## src/rtl/piso_unloader.sv

```systemverilog
// piso_unloader: parallel-in serial-out unloader with valid/ready load and per-bit hold.
// Optional macro PISO_UNLOADER_PARITY_EN appends an even-parity bit after the data bits.
module piso_unloader #(
    parameter int N         = 8,
    parameter int DIV       = 1,
    parameter bit MSB_FIRST = 1'b1
) (
    input  logic         clk,
    input  logic         reset,
    input  logic         en,
    input  logic         in_valid,
    output logic         in_ready,
    input  logic [N-1:0] in,
    output logic         ser_out,
    output logic         ser_valid,
    output logic         frame_start,
    output logic         done,
    output logic         busy
);

    localparam int BW = $clog2(N + 2);
    localparam int DW = (DIV > 1) ? $clog2(DIV) : 1;
`ifdef PISO_UNLOADER_PARITY_EN
    localparam int NBITS = N + 1;
`else
    localparam int NBITS = N;
`endif
    localparam logic [BW-1:0] LAST_BIT = BW'(NBITS - 1);
    localparam logic [DW-1:0] DIV_LAST = DW'(DIV - 1);

    localparam logic [1:0] S_IDLE  = 2'd0;
    localparam logic [1:0] S_SHIFT = 2'd1;
    localparam logic [1:0] S_DONE  = 2'd2;

    logic [1:0]    state_q, state_d;
    logic [N-1:0]  shreg_q, shreg_d;
    logic [BW-1:0] bit_cnt_q, bit_cnt_d;
    logic [DW-1:0] div_cnt_q, div_cnt_d;
    logic          ser_out_q, ser_out_d;
    logic          ser_valid_q, ser_valid_d;
    logic          frame_start_q, frame_start_d;
    logic          done_q, done_d;
`ifdef PISO_UNLOADER_PARITY_EN
    localparam logic [BW-1:0] LAST_DATA = BW'(N - 1);
    logic          parity_q, parity_d;
`endif

    logic          accept;
    logic          tick;
    logic          next_bit;
    logic [N-1:0]  shreg_shift;

    assign in_ready    = (state_q == S_IDLE) && reset;
    assign accept      = in_valid && in_ready;
    assign tick        = en && (div_cnt_q == DIV_LAST);
    assign busy        = (state_q != S_IDLE);
    assign ser_out     = ser_out_q;
    assign ser_valid   = ser_valid_q;
    assign frame_start = frame_start_q;
    assign done        = done_q;

    // The register shifts toward the output end, so the next bit sits next to it.
    assign shreg_shift = MSB_FIRST ? {shreg_q[N-2:0], 1'b0}
                                   : {1'b0, shreg_q[N-1:1]};

    always_comb begin
        next_bit = MSB_FIRST ? shreg_q[N-2] : shreg_q[1];
`ifdef PISO_UNLOADER_PARITY_EN
        if (bit_cnt_q == LAST_DATA) begin
            next_bit = parity_q;
        end
`endif
    end

    always_comb begin
        state_d       = state_q;
        shreg_d       = shreg_q;
        bit_cnt_d     = bit_cnt_q;
        div_cnt_d     = div_cnt_q;
        ser_out_d     = ser_out_q;
        ser_valid_d   = ser_valid_q;
        frame_start_d = frame_start_q;
        done_d        = done_q;
`ifdef PISO_UNLOADER_PARITY_EN
        parity_d      = parity_q;
`endif
        unique case (state_q)
            S_IDLE: begin
                done_d = 1'b0;
                if (accept) begin
                    state_d       = S_SHIFT;
                    shreg_d       = in;
                    bit_cnt_d     = '0;
                    div_cnt_d     = '0;
                    ser_out_d     = MSB_FIRST ? in[N-1] : in[0];
                    ser_valid_d   = 1'b1;
                    frame_start_d = 1'b1;
`ifdef PISO_UNLOADER_PARITY_EN
                    parity_d      = ^in;
`endif
                end
            end
            S_SHIFT: begin
                if (en) begin
                    frame_start_d = 1'b0;
                end
                if (tick) begin
                    div_cnt_d = '0;
                    if (bit_cnt_q == LAST_BIT) begin
                        state_d     = S_DONE;
                        shreg_d     = '0;
                        ser_out_d   = 1'b0;
                        ser_valid_d = 1'b0;
                        done_d      = 1'b1;
                    end else begin
                        bit_cnt_d = bit_cnt_q + 1'b1;
                        shreg_d   = shreg_shift;
                        ser_out_d = next_bit;
                    end
                end else if (en) begin
                    div_cnt_d = div_cnt_q + 1'b1;
                end
            end
            S_DONE: begin
                state_d = S_IDLE;
                done_d  = 1'b0;
            end
            default: begin
                state_d       = S_IDLE;
                ser_out_d     = 1'b0;
                ser_valid_d   = 1'b0;
                frame_start_d = 1'b0;
                done_d        = 1'b0;
            end
        endcase
    end

    always_ff @(posedge clk or negedge reset) begin
        if (!reset) begin
            state_q       <= S_IDLE;
            shreg_q       <= '0;
            bit_cnt_q     <= '0;
            div_cnt_q     <= '0;
            ser_out_q     <= 1'b0;
            ser_valid_q   <= 1'b0;
            frame_start_q <= 1'b0;
            done_q        <= 1'b0;
        end else begin
            state_q       <= state_d;
            shreg_q       <= shreg_d;
            bit_cnt_q     <= bit_cnt_d;
            div_cnt_q     <= div_cnt_d;
            ser_out_q     <= ser_out_d;
            ser_valid_q   <= ser_valid_d;
            frame_start_q <= frame_start_d;
            done_q        <= done_d;
        end
    end

`ifdef PISO_UNLOADER_PARITY_EN
    always_ff @(posedge clk or negedge reset) begin
        if (!reset) begin
            parity_q <= 1'b0;
        end else begin
            parity_q <= parity_d;
        end
    end
`endif

endmodule

```

## config.mk

```make
export PLATFORM = ihp-sg13g2
export DESIGN_NAME = piso_unloader
export DESIGN_NICKNAME = d
export VERILOG_FILES = /design/src/rtl/piso_unloader.sv
export SDC_FILE = /design/constraint.sdc
export NUM_CORES = 1
export LEC_CHECK = 0
export ABC_CLOCK_PERIOD_IN_PS = 2880
export BUFFER_PORTS_ARGS = -buffer_cell sg13g2_buf_2
export CORE_MARGIN = 20
export CORE_UTILIZATION = 40
export DETAILED_ROUTE_END_ITERATION = 10
export PLACE_DENSITY = 0.7
export SLEW_MARGIN = 20
export SYNTH_ARGS = -nofsm -noshare
export SYNTH_HDL_FRONTEND = slang
export SYNTH_SLANG_ARGS = --single-unit
export TNS_END_PERCENT = 1
```

## constraint.sdc

```tcl
create_clock -name clk -period 2.88 [get_ports clk]
set_clock_uncertainty 0.2 [all_clocks]
set_input_delay 0.576 -clock clk [delete_from_list [all_inputs] [get_ports clk]]
set_output_delay 0.576 -clock clk [all_outputs]
set_load 0.03 [all_outputs]
```

==> results.md, run 1 <==
* Synth warn at 1
* CP most frequent cell: buf_2
* Placed inst area at 0.001776 mm²
* Area of the multi-input gates at 649.6 µm²
* # hold bufs at CTS at 0
* Pin count of the biggest net entering global routing at 9
* Post-DP HPWL at 2.242 mm
* Flops & latches, synth at 18
* Finish-stage setup viols at 0
* Synth top area cells: dfrbpq_1 54%, o21ai_1 7.8%, nand2_1 5.3%
* Post-DRT Antenna Nets at 0
* # diodes at 0
* Comb power frac at 0.317
* End of the worst hold path: bit_cnt_q[3]
* Distinct cell type count after synthesis at 21
* Final estimated routing congestion in global placement at 0.4893
* Pint at 0.6168 mW
* Startpoint Class: primary input
* Tapcells at 0
* WS Path Type: primary input to primary output
* Final WS setup at 1.226 ns
* Vias post-DR at 750
* Max-fanout violation count at 0
* Router iterations before antenna repair at 4
* First-pass GRT wire length at 4.514 mm
* Die footprint at 0.01079 mm²
* Synth Area per Inst at 16.99 µm²
* Synthesized area at 0.001631 mm²
* Worst hold slack at 0.07777 ns
* Seq. cell area at 881.8 µm²
* Endpoints failing hold at 0
* Max FO, Critical Path at 7
* Initial Utilization at 0.4257
* Grt total ovfl at 0
* Power Total at 0.8787 mW
* Reg2Reg Depth at 6
* Die width at 103.9 µm
* Core area at 0.003832 mm²
* Number of clock sinks at 18
* Bufs on Longest Clock Path at 2
* Worst slew pin tran at 0.2304 ns
* Sequential share of power at 0.583
* CTS H-tree lvls at 2
* IO buf count at 17
* Min-delay src: bit_cnt_q[3]
* DR iter-0 viols at 55
* Slowest CP cell: buf_2
* Largest area contributor in the netlist: dfrbpq_1
* Post_cts resized at 0
* Final net count at 136
* Worst IR drop on VDD at 3.330 mV
* Clock latency on the worst-skew pair at 0.19 ns
* Worst path cell trace: buf_2 -> and2_1 -> buf_2
* Final number of max-transition violations at 0
* Initial antenna violation count at 0
* CTS buffer count at 5
* Setup TNS at 0 ns
* Hold WC Path Type: register to register
* Design area at 0.001833 mm²
* Via-to-Cell Ratio at 6.048
* Area grow syn2layout at 12.35%
* Fill count at 240
* Maxcap violations at 0
* Pwr/cell area at 479.5 mW/mm²
* Worst path bufs/invs at 2
* Status: finished, final reports clean
* Crit end category: primary output
* Final wirelength at 2.805 mm
* Crit-path max cell delay at 0.11 ns
* FF-to-FF End: shreg_q[6]
* Top cell type's share of synthesized area at 0.5407
* Required @ worst endpoint at 2.10 ns
* I/O pin count at 18
* WL/cell at 22.62 µm
* Final min period at 1.654 ns
* RSZ-0062 raised after global routing: no
* Fmax at 604.5 MHz
* DIE HEIGHT at 103.9 µm
* DRC at 0
* Vias in the first global route at 788
* Root Driver: buf_2
* Delay-heaviest family, CP: buffers and inverters
* Commonest non-fill, non-tap cells in the layout: 22 x buf_2, 18 x dfrbpq_1, 14 x o21ai_1, 12 x nand2_1
* Worst Hold Path Cells at 2
* DP Worst Slack at 1.182 ns
* Core Rows at 16
* Critical R2R Launch: state_q[1]
* Share of cells above drive strength 1 at 0.1935
* Lkg Pwr at 131.3 nW
* Syn nets at 108
* CTS tree: done
* Clock-pin transition on the worst setup and hold timing paths at 0.05 ns
* Gr usage total at 0.03847
* Post-Synthesis Cells at 96
* Flop2flop setup slack at 1.54 ns
* P_sw at 0.2618 mW
* WP data arrival at 0.88 ns
* Worst rel slew slack at 0.9081
* Final Cycle Share at 0.5744
* Setup bufs post-CTS at 0
* Switch share at 0.2980
* Sequential cell area fraction in the yosys report at 0.5407
* Commonest non-fill, non-tap cell in the layout: buf_2
* Share of power burned in the clock network at 0.101
-- metal layers --
metal / GRT usage / wire [µm]
Metal5: 0 / 0
Metal4: 0 / 67
Metal3: 0.06155 / 1263
Metal2: 0.09699 / 1474
-- cells by family (layout without fill, tap and decap cells) --
logic type             after synthesis  in the layout  share of synthesized area
AO/OA/AOI/OAI                       29             29                     0.1823
buffers and inverters               10             38                    0.06119
flip-flops                          18             18                     0.5407
multiplexers                         2              2                    0.02225
AND/OR/NAND/NOR                     37             37                     0.1936
-- Yosys cell counts --
cell type  count
o21ai_1       14
nand2b_1       3
a221oi_1       1
a22oi_1        7
nor2_1         8
nor2b_1        3
a21oi_1        3
inv_1          6
and3_1         1
mux2_1         2
dfrbpq_1      18
a21o_1         3
nand2b_2       1
nand3b_1       2
and2_1         3
nand3_1        2
a21oi_2        1
nor3_1         2
nand2_1       12
buf_4          3
buf_8          1
-- per-stage QoR --
stage	cells	utilization
after floorplan	96	-
after global placement	117	0.4635
after detailed placement	117	0.4635
after CTS	124	0.4782
after global routing	124	0.4782
final	124	0.4782
-- final cells by class --
cell class / count / share of cell area
sequential: 18 / 0.4812
multi-input combinational: 68 / 0.3545
timing repair buffer: 25 / 0.1158
clock buffer: 5 / 0.02475
inverter: 6 / 0.01782
clock inverter: 2 / 0.005941
-- state kept, by name, indices dropped and copies added (netlist names) --
signal and count:
bit_cnt_q 4, div_cnt_q 1, done 1, frame_start 1, ser_out 1, ser_valid 1
shreg_q 7, state_q 2
-- power groups by stage --
stage / Clock [mW] / Sequential [mW] / Combinational, mW
floorplan: 0 / 0.519 / 0.208
global placement: 0 / 0.514 / 0.271
detailed placement: 0 / 0.518 / 0.278
CTS: 0.0918 / 0.513 / 0.280
global route: 0.102 / 0.521 / 0.308
finish: 0.0885 / 0.512 / 0.278
-- worst max-delay path by stage --
| stage | start | end | cells after the start | slack, ns |
|---|---|---|---|---|
| after floorplan | reset | in_ready | 1 | 1.38 |
| after global placement | reset | shreg_q[6] | 6 | 1.19 |
| after detailed placement | reset | shreg_q[4] | 6 | 1.18 |
| after CTS | reset | in_ready | 3 | 1.22 |
| after global routing | reset | in_ready | 3 | 1.20 |
| final | reset | in_ready | 3 | 1.23 |
-- worst reg2reg max path: stages (launching register included) --
cell and delay (ns):
dfrbpq_1 0.22, buf_1 0.13, nand2b_2 0.17, a21oi_2 0.11, buf_1 0.19, a22oi_1 0.10
o21ai_1 0.10
Power figures use the tool's default switching activity.
==> inputs of run 2 (changes only) <==
--- a/config.mk
+++ b/config.mk
@@ -5,7 +5,7 @@
 export SDC_FILE = /design/constraint.sdc
 export NUM_CORES = 1
 export LEC_CHECK = 0
-export ABC_CLOCK_PERIOD_IN_PS = 2880
+export ABC_CLOCK_PERIOD_IN_PS = 1700
 export BUFFER_PORTS_ARGS = -buffer_cell sg13g2_buf_2
 export CORE_MARGIN = 20
 export CORE_UTILIZATION = 40
==> constraint.sdc (replaced) <==
create_clock -name clk -period 1.7 [get_ports clk]
set_clock_uncertainty 0.2 [all_clocks]
set_input_delay 0.34 -clock clk [delete_from_list [all_inputs] [get_ports clk]]
set_output_delay 0.34 -clock clk [all_outputs]
set_load 0.03 [all_outputs]
==> results.md, run 2 (synthesis results as in run 1) <==
* Max reg flops at 7
* Initial Utilization at 0.4257
* Startpoint Class: register
* Grt total ovfl at 0
* Core area at 0.003832 mm²
* Number of clock sinks at 18
* Post-DRT Antenna Nets at 0
* Root Driver: buf_2
* DIE HEIGHT at 103.9 µm
* Share of cells above drive strength 1 at 0.1920
* Core Rows at 16
* Max-fanout violation count at 0
* Maxcap violations at 0
* Area grow syn2layout at 12.79%
* CTS H-tree lvls at 2
* Post-DP HPWL at 2.323 mm
* Power Total at 1.502 mW
* Clock latency on the worst-skew pair at 0.19 ns
* Bufs on Longest Clock Path at 2
* Metal3 WL at 1.351 mm
* WL/cell at 24.09 µm
* Fmax at 695.0 MHz
* Max FO, Critical Path at 6
* Commonest non-fill, non-tap cells in the layout: 22 x buf_2, 18 x dfrbpq_1, 14 x o21ai_1, 12 x nand2_1, 9 x buf_1
* Final estimated routing congestion in global placement at 0.4877
* Final net count at 137
* Vias in the first global route at 787
* Worst rel slew slack at 0.9193
* Register bank with the most flops: shreg_q
* Setup bufs post-CTS at 0
* Lkg Pwr at 130.2 nW
* # hold bufs at CTS at 0
* WS Path Type: register to primary output
* Final WS setup at 0.2611 ns
* Worst hold slack at 0.08035 ns
* Gr usage total at 0.04110
* Pwr/cell area at 816.7 mW/mm²
* Final wirelength at 3.011 mm
* Worst IR drop on VDD at 5.210 mV
* WL Metal4 at 40 µm
* Clock-pin transition on the worst setup and hold timing paths at 0.05 ns
* Final number of max-transition violations at 0
* Tapcells at 0
* I/O pin count at 18
* Crit end category: primary output
* Die footprint at 0.01079 mm²
* Final Cycle Share at 0.8464
* WP data arrival at 0.90 ns
* Hold WC Path Type: register to register
* DP Worst Slack at 0.3033 ns
* Via-to-Cell Ratio at 6.016
* Post_cts resized at 0
* Pin count of the biggest net entering global routing at 9
* Finish-stage setup viols at 0
* Commonest non-fill, non-tap cell in the layout: buf_2
* CTS buffer count at 5
* Worst slew pin tran at 0.2024 ns
* Setup TNS at 0 ns
* DRC at 0
* # diodes at 0
* DR iter-0 viols at 48
* Status: finished, final reports clean
* Final min period at 1.439 ns
* Endpoints failing hold at 0
* First-pass GRT wire length at 4.723 mm
* RSZ-0062 raised after global routing: no
* Required @ worst endpoint at 1.16 ns
* Vias post-DR at 752
* Initial antenna violation count at 0
* IO buf count at 17
* Top Metal Used: Metal4
* CTS tree: done
* Metal2 Wirelength at 1.618 mm
* Die width at 103.9 µm
* Router iterations before antenna repair at 4
* Largest registers: shreg_q (7), bit_cnt_q (4), state_q (2)
run 2: worst paths after layout:
path / depth (start not counted) / to / start / slack, ns
max reg2reg: 5 / ser_out / bit_cnt_q[0] / 0.43
min reg2reg: 2 / bit_cnt_q[3] / bit_cnt_q[3] / 0.08
max in group asynchronous: 3 / shreg_q[2] / reset / 0.71
min in group asynchronous: 1 / frame_start / reset / 0.13
max: 4 / in_ready / state_q[1] / 0.26
min: 2 / bit_cnt_q[3] / bit_cnt_q[3] / 0.08
run 2: worst max-delay path: stages, from the launching register on:
cell and delay, ns:
dfrbpq_1 0.22, buf_1 0.13, nor2_1 0.13, and2_1 0.12, buf_2 0.11
run 2: per-layer routing:
layer,vias to the layer above,track usage
Metal1,401,-
Metal2,343,0.1056
Metal3,8,0.06424
Metal4,0,0
Metal5,-,0
run 2: power breakdown:
part / internal, mW / switching, mW / total (mW)
Sequential: 0.790 / 0.0817 / 0.872
Combinational: 0.192 / 0.281 / 0.474
Clock: 0.0620 / 0.0949 / 0.157
run 2: final cells by class:
cell class,instances,area [µm²]
clock inverter,2,10.89
timing repair buffer,26,219.5
multi-input combinational,68,649.6
clock buffer,5,45.36
inverter,6,32.66
fill,237,1992
sequential,18,881.8
run 2: through the flow:
| step | cells | area [µm²] | util |
|---|---|---|---|
| CTS | 125 | 1840 | 0.4801 |
| finish | 125 | 1840 | 0.4801 |
| global placement | 118 | 1784 | 0.4654 |
| global route | 125 | 1840 | 0.4801 |
| floorplan | 96 | 1631 | - |
| detailed placement | 118 | 1784 | 0.4654 |
==> inputs of run 3 (changes only) <==
--- a/config.mk
+++ b/config.mk
@@ -5,7 +5,8 @@
 export SDC_FILE = /design/constraint.sdc
 export NUM_CORES = 1
 export LEC_CHECK = 0
-export ABC_CLOCK_PERIOD_IN_PS = 1700
+export ABC_AREA = 1
+export ABC_CLOCK_PERIOD_IN_PS = 1460
 export BUFFER_PORTS_ARGS = -buffer_cell sg13g2_buf_2
 export CORE_MARGIN = 20
 export CORE_UTILIZATION = 40
==> constraint.sdc (replaced) <==
create_clock -name clk -period 1.46 [get_ports clk]
set_clock_uncertainty 0.2 [all_clocks]
set_input_delay 0.292 -clock clk [delete_from_list [all_inputs] [get_ports clk]]
set_output_delay 0.292 -clock clk [all_outputs]
set_load 0.03 [all_outputs]
==> results.md, run 3 <==
* Metal2 Wirelength at 1.700 mm
* P_sw at 0.6469 mW
* Status: finished, final reports clean
* Register bank with the most flops: shreg_q
* Tapcells at 0
* Area grow syn2layout at 12.43%
* Distinct cell type count after synthesis at 17
* DR iter-0 viols at 46
* Share of power burned in the clock network at 0.097
* Largest area contributor in the netlist: dfrbpq_1
* Hold WC Path Type: register to register
* Post_cts resized at 0
* # hold bufs at CTS at 0
* Fmax at 729.6 MHz
* Die width at 105.9 µm
* Root Driver: buf_2
* Final min period at 1.371 ns
* Lkg Pwr at 130.7 nW
* Startpoint Class: register
* Post-DP HPWL at 2.458 mm
* Worst IR drop on VDD at 13.32 mV
* Final net count at 162
* Top cells by count, synth: 43 x nand2_1, 18 x dfrbpq_1, 16 x nor2_1, 10 x a21oi_1
* Grt total ovfl at 0
* I/O pin count at 18
* Final number of max-transition violations at 0
* Commonest non-fill, non-tap cell in the layout: nand2_1
* Endpoints failing hold at 0
* WL/cell at 20.82 µm
* Router iterations before antenna repair at 4
* Final estimated routing congestion in global placement at 0.4696
* Sequential share of power at 0.543
* Pint at 1.268 mW
* Max FO, Critical Path at 4
* Setup bufs post-CTS at 0
* CTS H-tree lvls at 2
* Clock latency on the worst-skew pair at 0.19 ns
* Worst slew pin tran at 0.2246 ns
* Maxcap violations at 0
* Required @ worst endpoint at 0.97 ns
* Metal3 WL at 1.358 mm
* Largest registers: shreg_q (7), bit_cnt_q (4), state_q (2)
* Max reg flops at 7
* Comb power frac at 0.361
* First-pass GRT wire length at 5.083 mm
* Post-DRT Antenna Nets at 0
* Number of clock sinks at 18
* WL Metal4 at 64 µm
* Die footprint at 0.01121 mm²
* WS Path Type: register to primary output
* Core area at 0.003948 mm²
* Commonest non-fill, non-tap cells in the layout: 43 x nand2_1, 22 x buf_2, 18 x dfrbpq_1, 16 x nor2_1
* Final wirelength at 3.123 mm
* Via-to-Cell Ratio at 5.480
* Pin count of the biggest net entering global routing at 9
* Post-Synthesis Cells at 123
* Synth top area cells: dfrbpq_1 51%, nand2_1 18%, nor2_1 6.7%
* Pwr/cell area at 981.2 mW/mm²
* # diodes at 0
* CTS buffer count at 5
* Synth warn at 1
* Synth Area per Inst at 14.12 µm²
* Syn nets at 135
* Top cell type's share of synthesized area at 0.5078
* Finish-stage setup viols at 0
* Flops & latches, synth at 18
* Initial Utilization at 0.4398
* DIE HEIGHT at 105.9 µm
* Final Cycle Share at 0.9388
* CTS tree: done
* Crit end category: primary output
* Sequential cell area fraction in the yosys report at 0.5078
* Vias in the first global route at 817
* WP data arrival at 0.88 ns
* Switch share at 0.3377
* DRC at 0
* Clock-pin transition on the worst setup and hold timing paths at 0.06 ns
* Worst rel slew slack at 0.9104
* Share of cells above drive strength 1 at 0.2067
* Gr usage total at 0.04327
* Fill count at 247
* Flop2flop setup slack at 0.19 ns
* Synth Flop Type: dfrbpq_1
* RSZ-0062 raised after global routing: no
* Initial antenna violation count at 0
* Most frequent cell after synthesis: nand2_1
* Setup TNS at 0 ns
* Max-fanout violation count at 0
* Vias post-DR at 822
* Core Rows at 16
* IO buf count at 17
* Synthesized area at 0.001736 mm²
* Worst hold slack at 0.07265 ns
* Bufs on Longest Clock Path at 2
==> run 3: cell types whose count changed after synthesis, moves of 4 or more <==
cell,delta
nor2b_1,+5
nor2_2,+4
a21oi_1,+7
nand2_1,+31
a22oi_1,-6
o21ai_1,-13
nor2_1,+8
==> run 3: final cells by class <==
class | count | area (µm²) | share of cell area
Sequential cell | 18 | 881.8 | 0.4517
Inverter | 10 | 68.95 | 0.03532
Timing Repair Buffer | 21 | 183.3 | 0.09387
Clock inverter | 2 | 10.89 | 0.005576
Multi-Input combinational cell | 94 | 762.0 | 0.3903
Clock buffer | 5 | 45.36 | 0.02323
==> run 3: cell families after synthesis <==
kind of cell	count (synthesis)	share of synthesized area
simple gates	82	0.3751
flops	18	0.5078
compound gates	12	0.06372
buf+inv	11	0.05329
==> run 3: path summary, 6_finish.rpt <==
path                                 to  startpoint  depth (start not counted)
setup / recovery               in_ready  state_q[0]                          4
hold / removal                div_cnt_q   div_cnt_q                          2
hold reg to reg               div_cnt_q   div_cnt_q                          2
min in group asynchronous  bit_cnt_q[2]       reset                          1
setup reg to reg             shreg_q[4]  state_q[0]                          7
max in group asynchronous       ser_out       reset                          2
==> run 3: power groups by stage <==
stage / Combinational, mW / Sequential, mW / Clock [mW]
after detailed placement: 0.691 / 1.05 / 0
after global routing: 0.779 / 1.06 / 0.212
after global placement: 0.669 / 1.04 / 0
final: 0.691 / 1.04 / 0.185
after CTS: 0.697 / 1.04 / 0.190
after floorplan: 0.483 / 1.08 / 0
==> run 3: worst max-delay path, stage by stage (launching register included) <==
cell and delay [ns]:
dfrbpq_1 0.25, nor2_2 0.13, inv_1 0.07, nor2b_1 0.10, buf_2 0.14
==> run 3: stage by stage <==
stage	cells	setup slack, ns	power, mW	area [µm²]	util
2_1_floorplan	123	0.2609	1.561	1736	-
3_3_place_gp	143	0.1157	1.713	1896	0.4802
3_5_place_dp	143	0.06439	1.745	1896	0.4802
4_1_cts	150	0.09440	1.929	1952	0.4945
5_1_grt	150	0.04117	2.047	1952	0.4945
6_report	150	0.08932	1.916	1952	0.4945
==> run 3: metal layers <==
metal | global-route usage | share of wire | up-vias
Metal2 | 0.1135 | 0.54 | 353
Metal1 | - | - | 450
Metal4 | 0 | 0.020 | 0
Metal5 | 0 | 0 | -
Metal3 | 0.06579 | 0.43 | 19
